**config.mk**
```make
export PLATFORM = ihp-sg13g2
export DESIGN_NAME = dmem_ctrl
export DESIGN_NICKNAME = d
export VERILOG_FILES = /design/src/rtl/dmem_pkg.sv /design/src/rtl/dmem_lane.sv /design/src/rtl/dmem_ctrl.sv
export SDC_FILE = /design/constraint.sdc
export NUM_CORES = 1
export LEC_CHECK = 0
export ABC_AREA = 1
export BUFFER_PORTS_ARGS = -buffer_cell sg13g2_buf_2
export CAP_MARGIN = 25
export CORE_MARGIN = 22
export CORE_UTILIZATION = 51
export DETAILED_ROUTE_END_ITERATION = 8
export PLACE_DENSITY = 0.82
export RECOVER_POWER = 50
export SETUP_SLACK_MARGIN = 0.05
export SYNTH_ARGS = -nofsm -noshare
export SYNTH_HDL_FRONTEND = slang
export SYNTH_SLANG_ARGS = --single-unit
```
**constraint.sdc**
```tcl
create_clock -name clk -period 4.79 [get_ports clk]
set_input_delay 0.958 -clock clk [delete_from_list [all_inputs] [get_ports clk]]
set_output_delay 0.958 -clock clk [all_outputs]
set_load 0.05 [all_outputs]
```
**src/rtl/dmem_pkg.sv**
```systemverilog
// dmem_ctrl shared definitions: funct3 codes, FSM states and the
// alignment/legality check used by the lane unit.
package dmem_pkg;

    localparam logic [2:0] F3_B  = 3'd0;
    localparam logic [2:0] F3_H  = 3'd1;
    localparam logic [2:0] F3_W  = 3'd2;
    localparam logic [2:0] F3_BU = 3'd4;
    localparam logic [2:0] F3_HU = 3'd5;

    typedef enum logic [2:0] {
        S_IDLE,
        S_RD,
        S_WSETUP,
        S_WSTROBE,
        S_RESP
    } state_e;

    function automatic logic lane_err(
        input logic       we,
        input logic [2:0] f3,
        input logic [1:0] off
    );
        logic e;
        e = 1'b0;
        if (we) begin
            case (f3)
                F3_B:    e = 1'b0;
                F3_H:    e = off[0];
                F3_W:    e = (off != 2'b00);
                default: e = 1'b1;
            endcase
        end else begin
            case (f3)
                F3_B, F3_BU: e = 1'b0;
                F3_H, F3_HU: e = off[0];
                F3_W:        e = (off != 2'b00);
                default:     e = 1'b1;
            endcase
        end
        return e;
    endfunction

endpackage

```
**src/rtl/dmem_lane.sv**
```systemverilog
// Byte/halfword lane unit: load extract and extend, store merge into
// the read word, and the misalignment/illegal-funct3 check.
module dmem_lane
    import dmem_pkg::*;
(
    input  logic        we_i,
    input  logic [2:0]  funct3_i,
    input  logic [1:0]  off_i,
    input  logic [31:0] rword_i,
    input  logic [31:0] wdata_i,
    output logic [31:0] load_o,
    output logic [31:0] merge_o,
    output logic        err_o
);

    logic [7:0]  byte_v;
    logic [15:0] half_v;

    always_comb begin
        byte_v = rword_i[7:0];
        case (off_i)
            2'd0:    byte_v = rword_i[7:0];
            2'd1:    byte_v = rword_i[15:8];
            2'd2:    byte_v = rword_i[23:16];
            default: byte_v = rword_i[31:24];
        endcase
        half_v = off_i[1] ? rword_i[31:16] : rword_i[15:0];
    end

    always_comb begin
        load_o = '0;
        case (funct3_i)
            F3_B:    load_o = {{24{byte_v[7]}}, byte_v};
            F3_BU:   load_o = {24'd0, byte_v};
            F3_H:    load_o = {{16{half_v[15]}}, half_v};
            F3_HU:   load_o = {16'd0, half_v};
            F3_W:    load_o = rword_i;
            default: load_o = '0;
        endcase
    end

    always_comb begin
        merge_o = rword_i;
        case (funct3_i)
            F3_B: begin
                case (off_i)
                    2'd0:    merge_o[7:0]   = wdata_i[7:0];
                    2'd1:    merge_o[15:8]  = wdata_i[7:0];
                    2'd2:    merge_o[23:16] = wdata_i[7:0];
                    default: merge_o[31:24] = wdata_i[7:0];
                endcase
            end
            F3_H: begin
                if (off_i[1]) merge_o[31:16] = wdata_i[15:0];
                else          merge_o[15:0]  = wdata_i[15:0];
            end
            F3_W:    merge_o = wdata_i;
            default: merge_o = rword_i;
        endcase
    end

    assign err_o = lane_err(we_i, funct3_i, off_i);

endmodule

```
**src/rtl/dmem_ctrl.sv**
```systemverilog
// Two-port round-robin data-memory controller with registered strobes
// and read-modify-write for sub-word stores.
module dmem_ctrl
    import dmem_pkg::*;
#(
    parameter int ADDR_W = 32
) (
    input  logic              clk,
    input  logic              reset,
    input  logic              req0,
    input  logic              we0,
    input  logic [ADDR_W-1:0] addr0,
    input  logic [31:0]       wdata0,
    input  logic [2:0]        funct30,
    input  logic [31:0]       pc0,
    output logic              gnt0,
    output logic              done0,
    output logic              err0,
    output logic [31:0]       rdata0,
    input  logic              req1,
    input  logic              we1,
    input  logic [ADDR_W-1:0] addr1,
    input  logic [31:0]       wdata1,
    input  logic [2:0]        funct31,
    input  logic [31:0]       pc1,
    output logic              gnt1,
    output logic              done1,
    output logic              err1,
    output logic [31:0]       rdata1,
    output logic [ADDR_W-1:0] memAddr,
    output logic              memReadEnable,
    input  logic [31:0]       memReadData,
    output logic              memWriteEnable,
    output logic [31:0]       memWriteData,
    output logic [31:0]       PC
);

    state_e            state_q, state_d;
    logic              last_q, last_d;
    logic              owner_q, owner_d;
    logic              we_q, we_d;
    logic [2:0]        f3_q, f3_d;
    logic [1:0]        off_q, off_d;
    logic [31:0]       wdata_q, wdata_d;
    logic [31:0]       rdata_q, rdata_d;
    logic [ADDR_W-1:0] maddr_q, maddr_d;
    logic              mre_q, mre_d;
    logic              mwe_q, mwe_d;
    logic [31:0]       mwd_q, mwd_d;
    logic [31:0]       pc_q, pc_d;
    logic [1:0]        gnt_q, gnt_d;
    logic [1:0]        done_q, done_d;
    logic [1:0]        err_q, err_d;

    logic              any_req, sel, idle;
    logic              s_we;
    logic [2:0]        s_f3;
    logic [ADDR_W-1:0] s_addr;
    logic [31:0]       s_wdata, s_pc;

    logic              l_we, l_err;
    logic [2:0]        l_f3;
    logic [1:0]        l_off;
    logic [31:0]       l_wdata, l_load, l_merge;

    // On a tie the port not granted last time wins.
    assign any_req = req0 | req1;
    assign sel     = (req0 & req1) ? ~last_q : req1;
    assign idle    = (state_q == S_IDLE);

    assign s_we    = sel ? we1     : we0;
    assign s_f3    = sel ? funct31 : funct30;
    assign s_addr  = sel ? addr1   : addr0;
    assign s_wdata = sel ? wdata1  : wdata0;
    assign s_pc    = sel ? pc1     : pc0;

    // One lane unit: fed by the incoming request in IDLE, by latches after.
    assign l_we    = idle ? s_we         : we_q;
    assign l_f3    = idle ? s_f3         : f3_q;
    assign l_off   = idle ? s_addr[1:0]  : off_q;
    assign l_wdata = idle ? s_wdata      : wdata_q;

    dmem_lane u_lane (
        .we_i     (l_we),
        .funct3_i (l_f3),
        .off_i    (l_off),
        .rword_i  (memReadData),
        .wdata_i  (l_wdata),
        .load_o   (l_load),
        .merge_o  (l_merge),
        .err_o    (l_err)
    );

    always_comb begin
        state_d = state_q;
        last_d  = last_q;
        owner_d = owner_q;
        we_d    = we_q;
        f3_d    = f3_q;
        off_d   = off_q;
        wdata_d = wdata_q;
        rdata_d = rdata_q;
        maddr_d = maddr_q;
        mwd_d   = mwd_q;
        pc_d    = pc_q;
        mre_d   = 1'b0;
        mwe_d   = 1'b0;
        gnt_d   = '0;
        done_d  = '0;
        err_d   = '0;
        unique case (state_q)
            S_IDLE: begin
                if (any_req) begin
                    gnt_d[sel] = 1'b1;
                    last_d     = sel;
                    owner_d    = sel;
                    we_d       = s_we;
                    f3_d       = s_f3;
                    off_d      = s_addr[1:0];
                    wdata_d    = s_wdata;
                    pc_d       = s_pc;
                    maddr_d    = {s_addr[ADDR_W-1:2], 2'b00};
                    if (l_err) begin
                        state_d    = S_RESP;
                        done_d[sel] = 1'b1;
                        err_d[sel]  = 1'b1;
                        rdata_d    = '0;
                    end else if (s_we && s_f3 == F3_W) begin
                        state_d = S_WSETUP;
                        mwd_d   = l_merge;
                    end else begin
                        state_d = S_RD;
                        mre_d   = 1'b1;
                    end
                end
            end
            S_RD: begin
                if (we_q) begin
                    state_d = S_WSETUP;
                    mwd_d   = l_merge;
                end else begin
                    state_d         = S_RESP;
                    rdata_d         = l_load;
                    done_d[owner_q] = 1'b1;
                end
            end
            S_WSETUP: begin
                state_d = S_WSTROBE;
                mwe_d   = 1'b1;
            end
            S_WSTROBE: begin
                state_d         = S_RESP;
                rdata_d         = '0;
                done_d[owner_q] = 1'b1;
            end
            S_RESP: begin
                state_d = S_IDLE;
            end
            default: begin
                state_d = S_IDLE;
            end
        endcase
    end

    always_ff @(posedge clk or posedge reset) begin
        if (reset) begin
            state_q <= S_IDLE;
            last_q  <= 1'b1;
            owner_q <= 1'b0;
            we_q    <= 1'b0;
            f3_q    <= '0;
            off_q   <= '0;
            wdata_q <= '0;
            rdata_q <= '0;
            maddr_q <= '0;
            mre_q   <= 1'b0;
            mwe_q   <= 1'b0;
            mwd_q   <= '0;
            pc_q    <= '0;
            gnt_q   <= '0;
            done_q  <= '0;
            err_q   <= '0;
        end else begin
            state_q <= state_d;
            last_q  <= last_d;
            owner_q <= owner_d;
            we_q    <= we_d;
            f3_q    <= f3_d;
            off_q   <= off_d;
            wdata_q <= wdata_d;
            rdata_q <= rdata_d;
            maddr_q <= maddr_d;
            mre_q   <= mre_d;
            mwe_q   <= mwe_d;
            mwd_q   <= mwd_d;
            pc_q    <= pc_d;
            gnt_q   <= gnt_d;
            done_q  <= done_d;
            err_q   <= err_d;
        end
    end

    assign gnt0           = gnt_q[0];
    assign gnt1           = gnt_q[1];
    assign done0          = done_q[0];
    assign done1          = done_q[1];
    assign err0           = err_q[0];
    assign err1           = err_q[1];
    assign rdata0         = rdata_q;
    assign rdata1         = rdata_q;
    assign memAddr        = maddr_q;
    assign memReadEnable  = mre_q;
    assign memWriteEnable = mwe_q;
    assign memWriteData   = mwd_q;
    assign PC             = pc_q;

endmodule

```
# After elaboration in Yosys (flattened, before gate mapping)
# Index checks and enable logic that the tools add are counted.
[op_classes]
mux = 53
n_eq_ne = 16
order_cmp = 4
n_reduce_logical = 15
bitwise = 3
[ops]
columns = ["op", "n"]
rows = [
  ["32-bit 2-to-1 mux", 11],
  ["32-bit one-hot mux with 3 select lines", 2],
  ["32-bit one-hot mux with 5 select lines", 1],
  ["32-bit one-hot mux with 2 select lines", 1],
  ["16-bit 2-to-1 mux", 3],
  ["8-bit 2-to-1 mux", 4],
  ["8-bit one-hot mux with 3 select lines", 1],
  ["2-bit 2-to-1 mux", 8],
  ["3-bit 2-to-1 mux", 5],
  ["3-bit by 2-bit == test with 1-bit output, second input constant", 4],
  ["3-bit one-hot mux with 4 select lines", 1],
  ["1-bit 2-to-1 mux", 11],
  ["2-bit inequality test, second input constant", 4],
  ["3-bit by 1-bit == test with 1-bit output, second input constant", 2],
  ["3-bit == test, second input constant", 2],
  ["3-bit zero test", 2],
  ["1-bit one-hot mux with 3 select lines", 2],
  ["2-bit one-hot mux with 3 select lines", 1],
  ["5-bit AND reduction", 1],
  ["1-bit by 2-bit less-than comparator with 1-bit output, second input constant", 2],
  ["2-bit by 1-bit inequality test with 1-bit output, second input constant", 2],
  ["4-bit AND reduction", 1],
  ["2-bit nonzero test", 2],
  ["2-bit OR reduction", 2],
  ["other kinds (12)", 16],
]
[totals]
inputBits = 236
out_inout_bits = 168
reg_bits = 177
word_cells = 107

# Longest topological paths before layout
# Gate-level depths: netlist of the first run.
[depth]
word_depth = 12
ltp_mapped = 20
ltp_nobuf = 16

# By module
# Synthesis of the first run repeated with hierarchy kept, for this count alone.
[hier_totals]
hier_cells = 1267
area_unflattened_um2 = 17902.0
[modules_own_cells]
columns = ["module", "seq_area_each_um2", "area_each_um2", "instances", "cells_per_inst"]
rows = [
  ["dmem_ctrl", 8671.0, 15024.5, 1, 937],
  ["dmem_lane", 0.0, 2877.5, 1, 330],
]

# Worst setup path after synthesis of the first run
# Ideal clock, no wire load.
[synth_timing]
path_type = "input-to-reg"
startpoint = "in req0"
endpoint = "reg rdata_q[16] (netlist: rdata0[16])"
setup_ns = 0.118
n_path_buf = 4
stages = 18
setup_slack_ns = 2.471
arrival_time_ns = 2.201
path_cell_list = "nand2_2 -> nand2_1 -> buf_8 -> nand2_1 -> nand3_1 -> nand2_2 -> nand3_1 -> buf_2 -> a21oi_1 -> nor2_2 -> and2_2 -> nand2_2 -> nand2_2 -> buf_4 -> nor2_2 -> buf_8 -> nand2_2 -> nand2_2"
[synth_between]
elab_chain_len = 10
[synth_lines]
columns = ["element", "line_no", "rtl"]
rows = [
  ["start, declared", "dmem_ctrl.sv:10", "input logic req0,"],
  ["1-bit AND", "dmem_ctrl.sv:68", "assign sel = (req0 & req1) ? ~last_q : req1;"],
  ["1-bit 2-to-1 mux", "dmem_ctrl.sv:68", ""],
  ["3-bit 2-to-1 mux", "dmem_ctrl.sv:72", "assign s_f3 = sel ? funct31 : funct30;"],
  ["3-bit 2-to-1 mux", "dmem_ctrl.sv:79", "assign l_f3 = idle ? s_f3 : f3_q;"],
  ["3-bit by 1-bit == test with 1-bit output (tied with other cells)", "dmem_pkg.sv:27, dmem_pkg.sv:34, dmem_lane.sv:32", ""],
  ["2-bit OR reduction", "dmem_pkg.sv:34", "case (f3)"],
  ["1-bit one-hot mux with 3 select lines", "dmem_pkg.sv:34", ""],
  ["1-bit 2-to-1 mux", "dmem_pkg.sv:26", "if (we) begin"],
  ["2-bit by 1-bit inequality test with 1-bit output (no source line)", "-", ""],
  ["4-bit AND reduction (no source line)", "-", ""],
  ["end signal, assigned", "dmem_ctrl.sv:191", "rdata_q <= rdata_d;"],
  ["end, declared", "dmem_ctrl.sv:45", "logic [31:0] rdata_q, rdata_d;"],
]
# Parallel ways exist; a longest one is shown, timed or not. The select of a mux whose other input is x is not followed.
# A chain may end at the register's enable or synchronous reset.

# Worst setup path in the final report of the first run
[layout_timing]
startpoint = "in req0"
endpoint = "reg mwd_q[26] (netlist: memWriteData[26])"
[layout_between]
elab_chain_len = 12
[layout_lines]
columns = ["element", "line_no", "rtl"]
rows = [
  ["1-bit AND", "dmem_ctrl.sv:68", ""],
  ["1-bit 2-to-1 mux", "dmem_ctrl.sv:68", ""],
  ["32-bit 2-to-1 mux", "dmem_ctrl.sv:73", "assign s_addr = sel ? addr1 : addr0;"],
  ["2-bit 2-to-1 mux", "dmem_ctrl.sv:80", "assign l_off = idle ? s_addr[1:0] : off_q;"],
  ["2-bit by 1-bit == test with 1-bit output (tied with other cells)", "dmem_lane.sv:46", "case (off_i)"],
  ["3-bit OR reduction (no source line)", "-", ""],
  ["8-bit 2-to-1 mux", "dmem_lane.sv:46", ""],
  ["32-bit one-hot mux with 3 select lines", "dmem_lane.sv:44", "case (funct3_i)"],
  ["32-bit 2-to-1 mux", "dmem_ctrl.sv:128", "end else if (s_we && s_f3 == F3_W) begin"],
  ["32-bit 2-to-1 mux", "dmem_ctrl.sv:123", "if (l_err) begin"],
  ["32-bit 2-to-1 mux", "dmem_ctrl.sv:113", "if (any_req) begin"],
  ["32-bit one-hot mux with 2 select lines", "dmem_ctrl.sv:111", "unique case (state_q)"],
  ["end signal, assigned", "dmem_ctrl.sv:195", "mwd_q <= mwd_d;"],
  ["end, declared", "dmem_ctrl.sv:49", "logic [31:0] mwd_q, mwd_d;"],
]
# Parallel ways exist; a longest one is shown, timed or not. The select of a mux whose other input is x is not followed.

==> impl_metrics.toml, run 1 <==
[setup_path]
path_buf_inv = 9
crit_path_frequent_cell = "buf_1"
crit_required_ns = 5.05
start_kind = "input port"
reg2reg_depth = 16
endpoint_kind = "flip-flop"
cp.arrival_ns = 3.13
crit_slowest_cell = "buf_1"
worstPathMaxFanout = 8
critPathKind = "in -> reg"
cp_cell_sequence = "buf_1 -> nand2_1 -> nand2_1 -> buf_1 -> buf_1 -> buf_1 -> buf_1 -> buf_1 -> buf_1 -> buf_1 -> buf_1 -> nand2b_1 -> o21ai_1 -> a21oi_1 -> nand2_1 -> nand2_1 -> a21oi_1 -> o21ai_1 -> nand3_1 -> nand2_1"
critPathTopFamily = "buffers and inverters"
slowest_delay_ns = 0.18
path_depth = 20

[power_and_ir_drop]
p_per_area_nw_per_um2 = 365
p_leak_uw = 0.880
peakVddDrop_uv = 5810

[min_path]
holdPathStages = 1
min_path_type = "reg -> reg"

[clocking]
cts_resized = 0
ctsHoldBuffers = 0
postCtsSetupBuffers = 0
clkLatencyLatePin_ns = 0.37
clk_path_buf_depth = 3
numClockSinks = 177
clk_pin_slew_ns = 0.03
cts_root_buf = "buf_8"
htreeDepth = 5
cts_tree = "done"
numCtsBuffers = 49

[yosys]
synth_common_cells = "nand2_1 (242), dfrbpq_1 (177), o21ai_1 (163)"
syn_area_um2 = 17700
ys_ff_latch = 177
ys_seq_area_share_pct = 48.9
synth_warnings = 1
netlist.area_leader.share_pct = 48.9
synth.distinct_cells = 29
ys.flop_type = "dfrbpq_1"
synth_most_common_cell = "nand2_1"
yosysTopAreaCell = "dfrbpq_1"
syn_area_per_cell_um2 = 14.3
netlist_instances = 1238
netlist_top_cells_area = "dfrbpq_1 (49%), nand2_1 (9.9%), o21ai_1 (8.3%)"

[global_routing]
grt.overflow.total = 0
grt_util_metal2_pct = 29.7
metal3_usage_pct = 20.6
grt_pass1_wl_mm = 75.4
grt_use_total_pct = 12.5
grt_max_degree = 17
grt_busiest_layer = "Metal2"
grt_pass1_vias = 10400
metal4_usage_pct = 0.590
antenna_found_initial = 0

[run_status]
violations = "max-fanout violations"
status = "finished with violations"

[sta]
max_clock_freq_mhz = 348
min_period_ns = 2.87
fanout_violations = 1
worst_pin_slew_ns = 0.392
hold_violations = 0
slew_violations = 0
finalSetupTns_ns = 0
setup_viol = 0
fin_worst_skew_ns = 0.00807
max_slew_margin_pct = 84.4
period_share_pct = 60.0
rsz0062_at_grt = "false"

[detailed_routing]
antenna_left = 0
wl_mm = 51.1
drt-pass1-iter-count = 5
drt_iter0_markers = 706
vias = 10400
via_per_inst = 6.03
wire_per_inst_um = 29.6
remaining_drc_errors = 0

[placement]
dpl_cell_area_um2 = 21300
port_buffers = 401
place_hpwl_mm = 42.9
gp_congestion = 0.659

[floorplan]
die-area_um2 = 53100
coreArea_um2 = 34500
chipHeight_um = 230
start_util_pct = 51.4
die_w_um = 230
rows = 49
n_tap_cell = 0
pin_count = 404

[final_layout]
design_area_um2 = 22600
antennaDiodeCount = 0
syn2layout_area_growth_pct = 27.6
fill_cells = 1853
layout-drive-gt1-share_pct = 23.5
final_nets = 1950

[run]
max_cap_viol_count = 0
==> layout make-up <==
cell class	instances	area (um^2)	area share, %
clock inverters	15	81.6	0.361
flip-flops and latches	177	8670	38.3
repair buffers	539	4390	19.4
tie cells	2	14.5	0.0642
multi-input cells	827	7300	32.3
inverters	118	655	2.90
clock buffers	49	1500	6.65
==> placed cells by master, fill, tap and decap left out <==
cell / instances
a21o_1: 4
a21oi_1: 71
a21oi_2: 4
a22oi_1: 89
and2_1: 2
and2_2: 1
buf_1: 274
buf_16: 16
buf_2: 265
buf_8: 33
dfrbpq_1: 177
inv_1: 128
inv_2: 4
inv_4: 1
nand2_1: 243
nand2_2: 70
nand2b_1: 40
nand2b_2: 1
nand3_1: 51
nand4_1: 1
nor2_1: 66
nor2_2: 8
nor2b_1: 5
nor2b_2: 1
nor3_1: 5
nor3_2: 1
o21ai_1: 163
or2_1: 1
tielo: 2
==> registers in the layout (all words and copies together) (netlist names) <==
name	count
we_q	1
gnt_q	2
PC	32
wdata_q	32
owner_q	1
f3_q	3
memAddr	30
err_q	2
off_q	2
state_q	3
done_q	2
rdata0	32
memWriteData	32
memReadEnable	1
last_q	1
memWriteEnable	1
==> per-stage QoR <==
| step | std cells | power (uW) | worst slack (ns) | util (%) | hold slack, ns |
|---|---|---|---|---|---|
| floorplan | 1239 | 5830 | 0.617 | - | 0.257 |
| global placement | 1663 | 6760 | 1.71 | 61.7 | 0.270 |
| detailed placement | 1663 | 6840 | 1.63 | 61.7 | 0.280 |
| CTS | 1727 | 8340 | 2.03 | 66.3 | 0.285 |
| global route | 1727 | 8680 | 1.73 | 65.6 | 0.298 |
| finish | 1727 | 8260 | 1.92 | 65.6 | 0.282 |
==> logic make-up (layout without fill, tap and decap cells) <==
group	Yosys count	count (layout)	synth area share (%)
compound gates	331	331	18.0
buf+inv	233	721	9.85
other cells	1	2	0.0409
flops	177	177	48.9
simple gates	496	496	23.2
==> final timing paths <==
kind	start	end	slack, ns
min	owner_q	done_q[0]	0.28
min in group asynchronous	reset	PC[11]	1.10
min reg2reg	owner_q	done_q[0]	0.28
max in group asynchronous	reset	memAddr[3]	2.68
max reg2reg	state_q[1]	rdata0[22]	2.28
max	req0	memWriteData[26]	1.92
==> layer usage <==
layer / share of wire (%) / wire length, um
Metal5: 0.12 / 63
Metal2: 47 / 24100
Metal3: 47 / 23900
Metal4: 6.0 / 3040
==> report_power, final <==
group	internal [uW]	switching, uW
Clock	1000	488
Sequential	2930	251
Combinational	949	2640
Total	4880	3380
==> worst register-to-register path: cells and delay by family (launching register included) <==
kind,cells,stage delay (ns)
DFF,1,0.19
AOI/OAI and AO/OA,2,0.21
buffers and inverters,6,1.17
and+or+nand+nor,8,0.82
Power figures use the tool's default switching activity.
==> run 2, diff against run 1 <==
--- a/config.mk
+++ b/config.mk
@@ -5,13 +5,13 @@
 export SDC_FILE = /design/constraint.sdc
 export NUM_CORES = 1
 export LEC_CHECK = 0
-export ABC_AREA = 1
+export ABC_AREA = 0
 export BUFFER_PORTS_ARGS = -buffer_cell sg13g2_buf_2
 export CAP_MARGIN = 25
 export CORE_MARGIN = 22
 export CORE_UTILIZATION = 51
 export DETAILED_ROUTE_END_ITERATION = 8
-export PLACE_DENSITY = 0.82
+export PLACE_DENSITY = 0.83
 export RECOVER_POWER = 50
 export SETUP_SLACK_MARGIN = 0.05
 export SYNTH_ARGS = -nofsm -noshare
==> constraint.sdc (replaced) <==
create_clock -name clk -period 2.8 [get_ports clk]
set_input_delay 0.56 -clock clk [delete_from_list [all_inputs] [get_ports clk]]
set_output_delay 0.56 -clock clk [all_outputs]
set_load 0.05 [all_outputs]
==> run 2 against run 1 <==
  * The run still ends with max-fanout violations unresolved
  * Final area decreased by 3.0%
  * Worst setup slack worse by 1.5 ns
  * First-iteration DRC count down 6.5%
  * Final cell count decreased by 17%
  * Critical path type is now reg -> reg
  * Critical endpoint is now memWriteData[24]
==> impl_metrics.toml, run 2 <==
[sta]
setup_viol = 0
hold_violations = 0
max_clock_freq_mhz = 422
rsz0062_at_grt = "false"
finalSetupTns_ns = 0
holdWs_ns = 0.280
slew_violations = 0
fin_worst_skew_ns = 0.00622
max_slew_margin_pct = 75.1
worst_pin_slew_ns = 0.624
period_share_pct = 84.6
fanout_violations = 1
min_period_ns = 2.37

[min_path]
worstHoldStart = "memAddr[26]"
min_path_type = "reg -> reg"

[global_routing]
grt_pass1_wl_mm = 74.0
grt_max_degree = 17
grt_use_total_pct = 13.0
grt_pass1_vias = 9372
grt.overflow.total = 0
antenna_found_initial = 0

[setup_path]
crit_required_ns = 3.05
critPathKind = "reg -> reg"
start_kind = "flip-flop"
reg2reg_slack_ns = 0.43
path_depth = 9
slowest_delay_ns = 0.43
crit_path_frequent_cell = "buf_1"
r2r_end = "memWriteData[24]"
critPathTopFamily = "buffers and inverters"
crit_slowest_cell = "nor3_1"
cp.arrival_ns = 2.62
r2r-start = "state_q[1]"
path_buf_inv = 4
worstPathMaxFanout = 8
endpoint_kind = "flip-flop"
endpoint = "memWriteData[24]"
reg2reg_depth = 9
cp_cell_sequence = "nor3_1 -> buf_2 -> buf_1 -> buf_1 -> buf_1 -> mux2_1 -> a21o_1 -> a221oi_1 -> a21oi_1"
crit_start = "state_q[1]"

[final_layout]
final_nets = 1649
regArea_um2 = 8670
syn2layout_area_growth_pct = 29.9
multi_input_area_um2 = 7140
design_area_um2 = 21900
antennaDiodeCount = 0
final_cell_mix = "buf_2 (329), buf_1 (196), dfrbpq_1 (177)"
layout-drive-gt1-share_pct = 27.3
fill_cells = 1578
final_common_cell = "buf_2"

[power_and_ir_drop]
p_per_area_nw_per_um2 = 665
p_leak_uw = 0.799
peakVddDrop_uv = 8870

[yosys]
synth.distinct_cells = 30
syn_area_per_cell_um2 = 17.9
synth_compound_area_share_pct = 18.6
ys_seq_area_share_pct = 51.4
synth-xor-area-share_pct = 0
synth_comb_area_leader = "compound AO/OA/AOI/OAI gates"
synth_most_common_cell = "dfrbpq_1"
netlist_top_cells_area = "dfrbpq_1 (51%), mux2_1 (11%), o21ai_1 (4.8%)"
ys.flop_type = "dfrbpq_1"
netlist_instances = 946
synth_common_cells = "dfrbpq_1 (177), nand2_1 (101), mux2_1 (99)"
synth.area.mux_share_pct = 12.4
ys_ff_latch = 177
yosys.area_share.simple_pct = 11.3
synth_warnings = 1
netlist.area_leader.share_pct = 51.4
syn_area_um2 = 16900
yosysTopAreaCell = "dfrbpq_1"

[floorplan]
die-area_um2 = 51100
rows = 47
n_tap_cell = 0
die_w_um = 226
chipHeight_um = 226
coreArea_um2 = 32200
start_util_pct = 52.4
pin_count = 404

[placement]
gp_congestion = 0.612
place_hpwl_mm = 42.5
dpl_cell_area_um2 = 20500
port_buffers = 401

[detailed_routing]
drt-pass1-iter-count = 5
wire_per_inst_um = 36.1
wl_metal4_mm = 2.90
wl_mm = 51.5
metal2Wirelength_mm = 27.3
metal3_length_mm = 21.2
vias = 9386
antenna_left = 0
remaining_drc_errors = 0
via_per_inst = 6.58
drt_iter0_markers = 660

[clocking]
ctsHoldBuffers = 0
cts_tree = "done"
numCtsBuffers = 49
clkLatencyLatePin_ns = 0.37
cts_root_buf = "buf_8"
postCtsSetupBuffers = 0
clk_path_buf_depth = 3
cts_resized = 0
htreeDepth = 5
clk_pin_slew_ns = 0.03
numClockSinks = 177

[run_status]
status = "finished with violations"
violations = "max-fanout violations"

[run]
max_cap_viol_count = 0
[run 2: metrics by stage]
| step | std cells | util, % | power (uW) | setup WS [ns] |
|---|---|---|---|---|
| after CTS | 1426 | 68.5 | 14700 | 0.563 |
| final | 1426 | 68.0 | 14600 | 0.432 |
| after global placement | 1362 | 63.6 | 12000 | 0.485 |
| after floorplan | 947 | - | 10200 | 0.503 |
| after detailed placement | 1362 | 63.6 | 12100 | 0.371 |
| after global routing | 1426 | 68.0 | 15200 | 0.253 |
[run 2: worst reg2reg max path: stages, from the launching register on]
cell      delay (ns)
dfrbpq_1        0.20
nor3_1          0.43
buf_2           0.26
buf_1           0.20
buf_1           0.24
buf_1           0.26
mux2_1          0.28
a21o_1          0.15
a221oi_1        0.14
a21oi_1         0.10
[run 2: kinds of logic after synthesis]
| group | Yosys count |
|---|---|
| and+or+nand+nor | 238 |
| muxes | 107 |
| buffers and inverters | 127 |
| AOI/OAI and AO/OA | 296 |
| DFF | 177 |
| other | 1 |
[run 2: per-layer routing]
layer | GRT usage [%] | part of all wire (%) | vias up
Metal5 | 0 | 0.16 | -
Metal4 | 0.518 | 5.6 | 8
Metal3 | 18.8 | 41 | 374
Metal2 | 34.7 | 53 | 4538
Metal1 | - | - | 4466
[run 2: area by class of cell]
type,instances,share of cell area (%)
sequential,177,39.5
multi-input combinational,641,32.6
timing repair buffer,526,20.2
clock buffer,49,6.86
inverter,16,0.405
clock inverter,15,0.372
tie,2,0.0662
[run 2: how the worst min path moves through the flow]
stage,endpoint,slack [ns],cells past startpoint
detailed placement,memAddr[24],0.28,2
finish,memAddr[26],0.28,2
global placement,memAddr[12],0.27,2
floorplan,last_q,0.29,2
CTS,memAddr[26],0.28,2
global route,PC[14],0.30,2
[run 2: report_power, final]
part	total (uW)	switching (uW)	internal, uW
Combinational	6530	4390	2130
Sequential	5530	429	5100
Clock	2540	831	1710
Total	14600	5650	8940
==> run 3, diff against run 2 <==
--- a/config.mk
+++ b/config.mk
@@ -9,9 +9,9 @@
 export BUFFER_PORTS_ARGS = -buffer_cell sg13g2_buf_2
 export CAP_MARGIN = 25
 export CORE_MARGIN = 22
-export CORE_UTILIZATION = 51
+export CORE_UTILIZATION = 46
 export DETAILED_ROUTE_END_ITERATION = 8
-export PLACE_DENSITY = 0.83
+export PLACE_DENSITY = 0.79
 export RECOVER_POWER = 50
 export SETUP_SLACK_MARGIN = 0.05
 export SYNTH_ARGS = -nofsm -noshare
==> constraint.sdc (replaced) <==
create_clock -name clk -period 2.05 [get_ports clk]
set_input_delay 0.41 -clock clk [delete_from_list [all_inputs] [get_ports clk]]
set_output_delay 0.41 -clock clk [all_outputs]
set_load 0.05 [all_outputs]
==> run 3 against run 2 <==
  * The flow still finishes with violations (max-fanout violations)
  * Flip-flop and latch count did not move
  * Clock skew rose by 0.0014 ns
  * Final area rose by 1.1%
  * Combinational power rose by 38%
  * Hold slack got worse by 0.030 ns
  * Register-to-register slack got worse by 0.25 ns
  * Worst setup slack got worse by 0.25 ns
  * Non-clock buffer count rose by 18
  * Final cell count rose by 1.3%
  * Clock power rose by 37%
  * Global-route usage fell by 1.0 points
  * Sequential power rose by 36%
  * Largest power group unchanged
==> impl_metrics.toml, run 3 (synthesis gave the netlist of run 2 again) <==
[final_layout]
design_area_um2 = 22200
post-route-util_pct = 61.2
layout-drive-gt1-share_pct = 27.6
final_nets = 1667
fill_cells = 1882
final_common_cell = "buf_2"
regArea_um2 = 8670
multi_input_area_um2 = 7160
final_cell_mix = "buf_2 (329), buf_1 (208), dfrbpq_1 (177)"
syn2layout_area_growth_pct = 31.3
antennaDiodeCount = 0
final_cells = 1444

[clocking]
clk_pin_slew_ns = 0.03
numClockSinks = 177
ctsHoldBuffers = 0
cts_root_buf = "buf_8"
clkLatencyLatePin_ns = 0.37
clk_path_buf_depth = 3
htreeDepth = 5
cts_tree = "done"
numCtsBuffers = 49

[detailed_routing]
wl_mm = 51.6
metal2Wirelength_mm = 27.5
metal3_length_mm = 21.5
wl_metal4_mm = 2.56
remaining_drc_errors = 0
via_per_inst = 6.43
drt-pass1-iter-count = 5
drt_iter0_markers = 654
antenna_left = 0
vias = 9284
wire_per_inst_um = 35.7

[placement]
dpl_cell_area_um2 = 20700
placed_cells = 1379
place_hpwl_mm = 43.2
port_buffers = 401
gp_congestion = 0.586
dp_slack_ns = 0.00864

[floorplan]
die_w_um = 236
die-area_um2 = 55500
rows = 50
chipHeight_um = 236
pin_count = 404
n_tap_cell = 0
coreArea_um2 = 36200
start_util_pct = 46.7

[min_path]
min_path_type = "in -> reg"
holdPathStages = 3

[run_status]
status = "finished with violations"
violations = "max-fanout violations"

[sta]
fin_worst_skew_ns = 0.00760
max_clock_freq_mhz = 537
min_period_ns = 1.86
finalSetupTns_ns = 0
max_slew_margin_pct = 76.7
hold_violations = 0
fin_ws_ns = 0.186
rsz0062_at_grt = "false"
worst_pin_slew_ns = 0.583
setup_viol = 0
period_share_pct = 90.9
slew_violations = 0
fanout_violations = 1

[global_routing]
grt.overflow.total = 0
grt_pass1_vias = 9319
grt_max_degree = 17
antenna_found_initial = 0
grt_pass1_wl_mm = 74.1
grt_use_total_pct = 12.0

[setup_path]
critPathKind = "reg -> reg"
cp.arrival_ns = 2.12
start_kind = "flip-flop"
reg2reg_depth = 8
worstPathMaxFanout = 8
endpoint_kind = "flip-flop"
crit_required_ns = 2.30

[run]
max_cap_viol_count = 0

[power_and_ir_drop]
p_per_area_nw_per_um2 = 904
peakVddDrop_uv = 22800
p_leak_uw = 1.04
[run 3: path summary, 6_finish.rpt]
check,startpoint,endpoint,slack (ns)
max,state_q[1],rdata0[2],0.19
min,pc0[8],PC[8],0.25
max reg2reg,state_q[1],rdata0[2],0.19
min reg2reg,memAddr[19],memAddr[19],0.28
max in group asynchronous,reset,rdata0[0],0.85
min in group asynchronous,reset,wdata_q[4],0.53
[run 3: area by class of cell]
class | instances | area share (%)
Sequential cell | 177 | 39.1
Clock buffer | 49 | 6.79
Multi-Input combinational cell | 641 | 32.3
Tie cell | 2 | 0.0655
Clock inverter | 15 | 0.368
Timing Repair Buffer | 544 | 21.0
Inverter | 16 | 0.401
[run 3: through the flow]
stage | hold slack (ns) | power (uW)
after CTS | 0.229 | 20200
after global placement | 0.272 | 16400
after detailed placement | 0.275 | 16600
final | 0.250 | 20000
after global routing | 0.224 | 21000
after floorplan | 0.287 | 14000
[run 3: critical path, cell delays in order (launching register included)]
cell	delay (ns)
dfrbpq_1	0.20
or3_2	0.26
buf_2	0.14
a21oi_2	0.10
a21o_1	0.25
buf_1	0.30
mux4_1	0.31
a22oi_1	0.12
o21ai_1	0.06
[run 3: power by group]
part | switching, uW | internal (uW)
sequential | 575 | 6960
combinational | 5990 | 3050
clock | 1140 | 2340
total | 7700 | 12300
[run 3: per-layer routing]
layer   global-route usage (%)  share of wire (%)  up-vias
Metal4                   0.629                5.0       11
Metal1                       -                  -     4510
Metal3                    17.6                 42      344
Metal2                    31.4                 53     4419
Metal5                  0.0377               0.12        -
[run 3: timing repair]
action                     CTS  global route
resized for setup            0             5
setup buffers                0             1
setup endpoints to repair    0            61
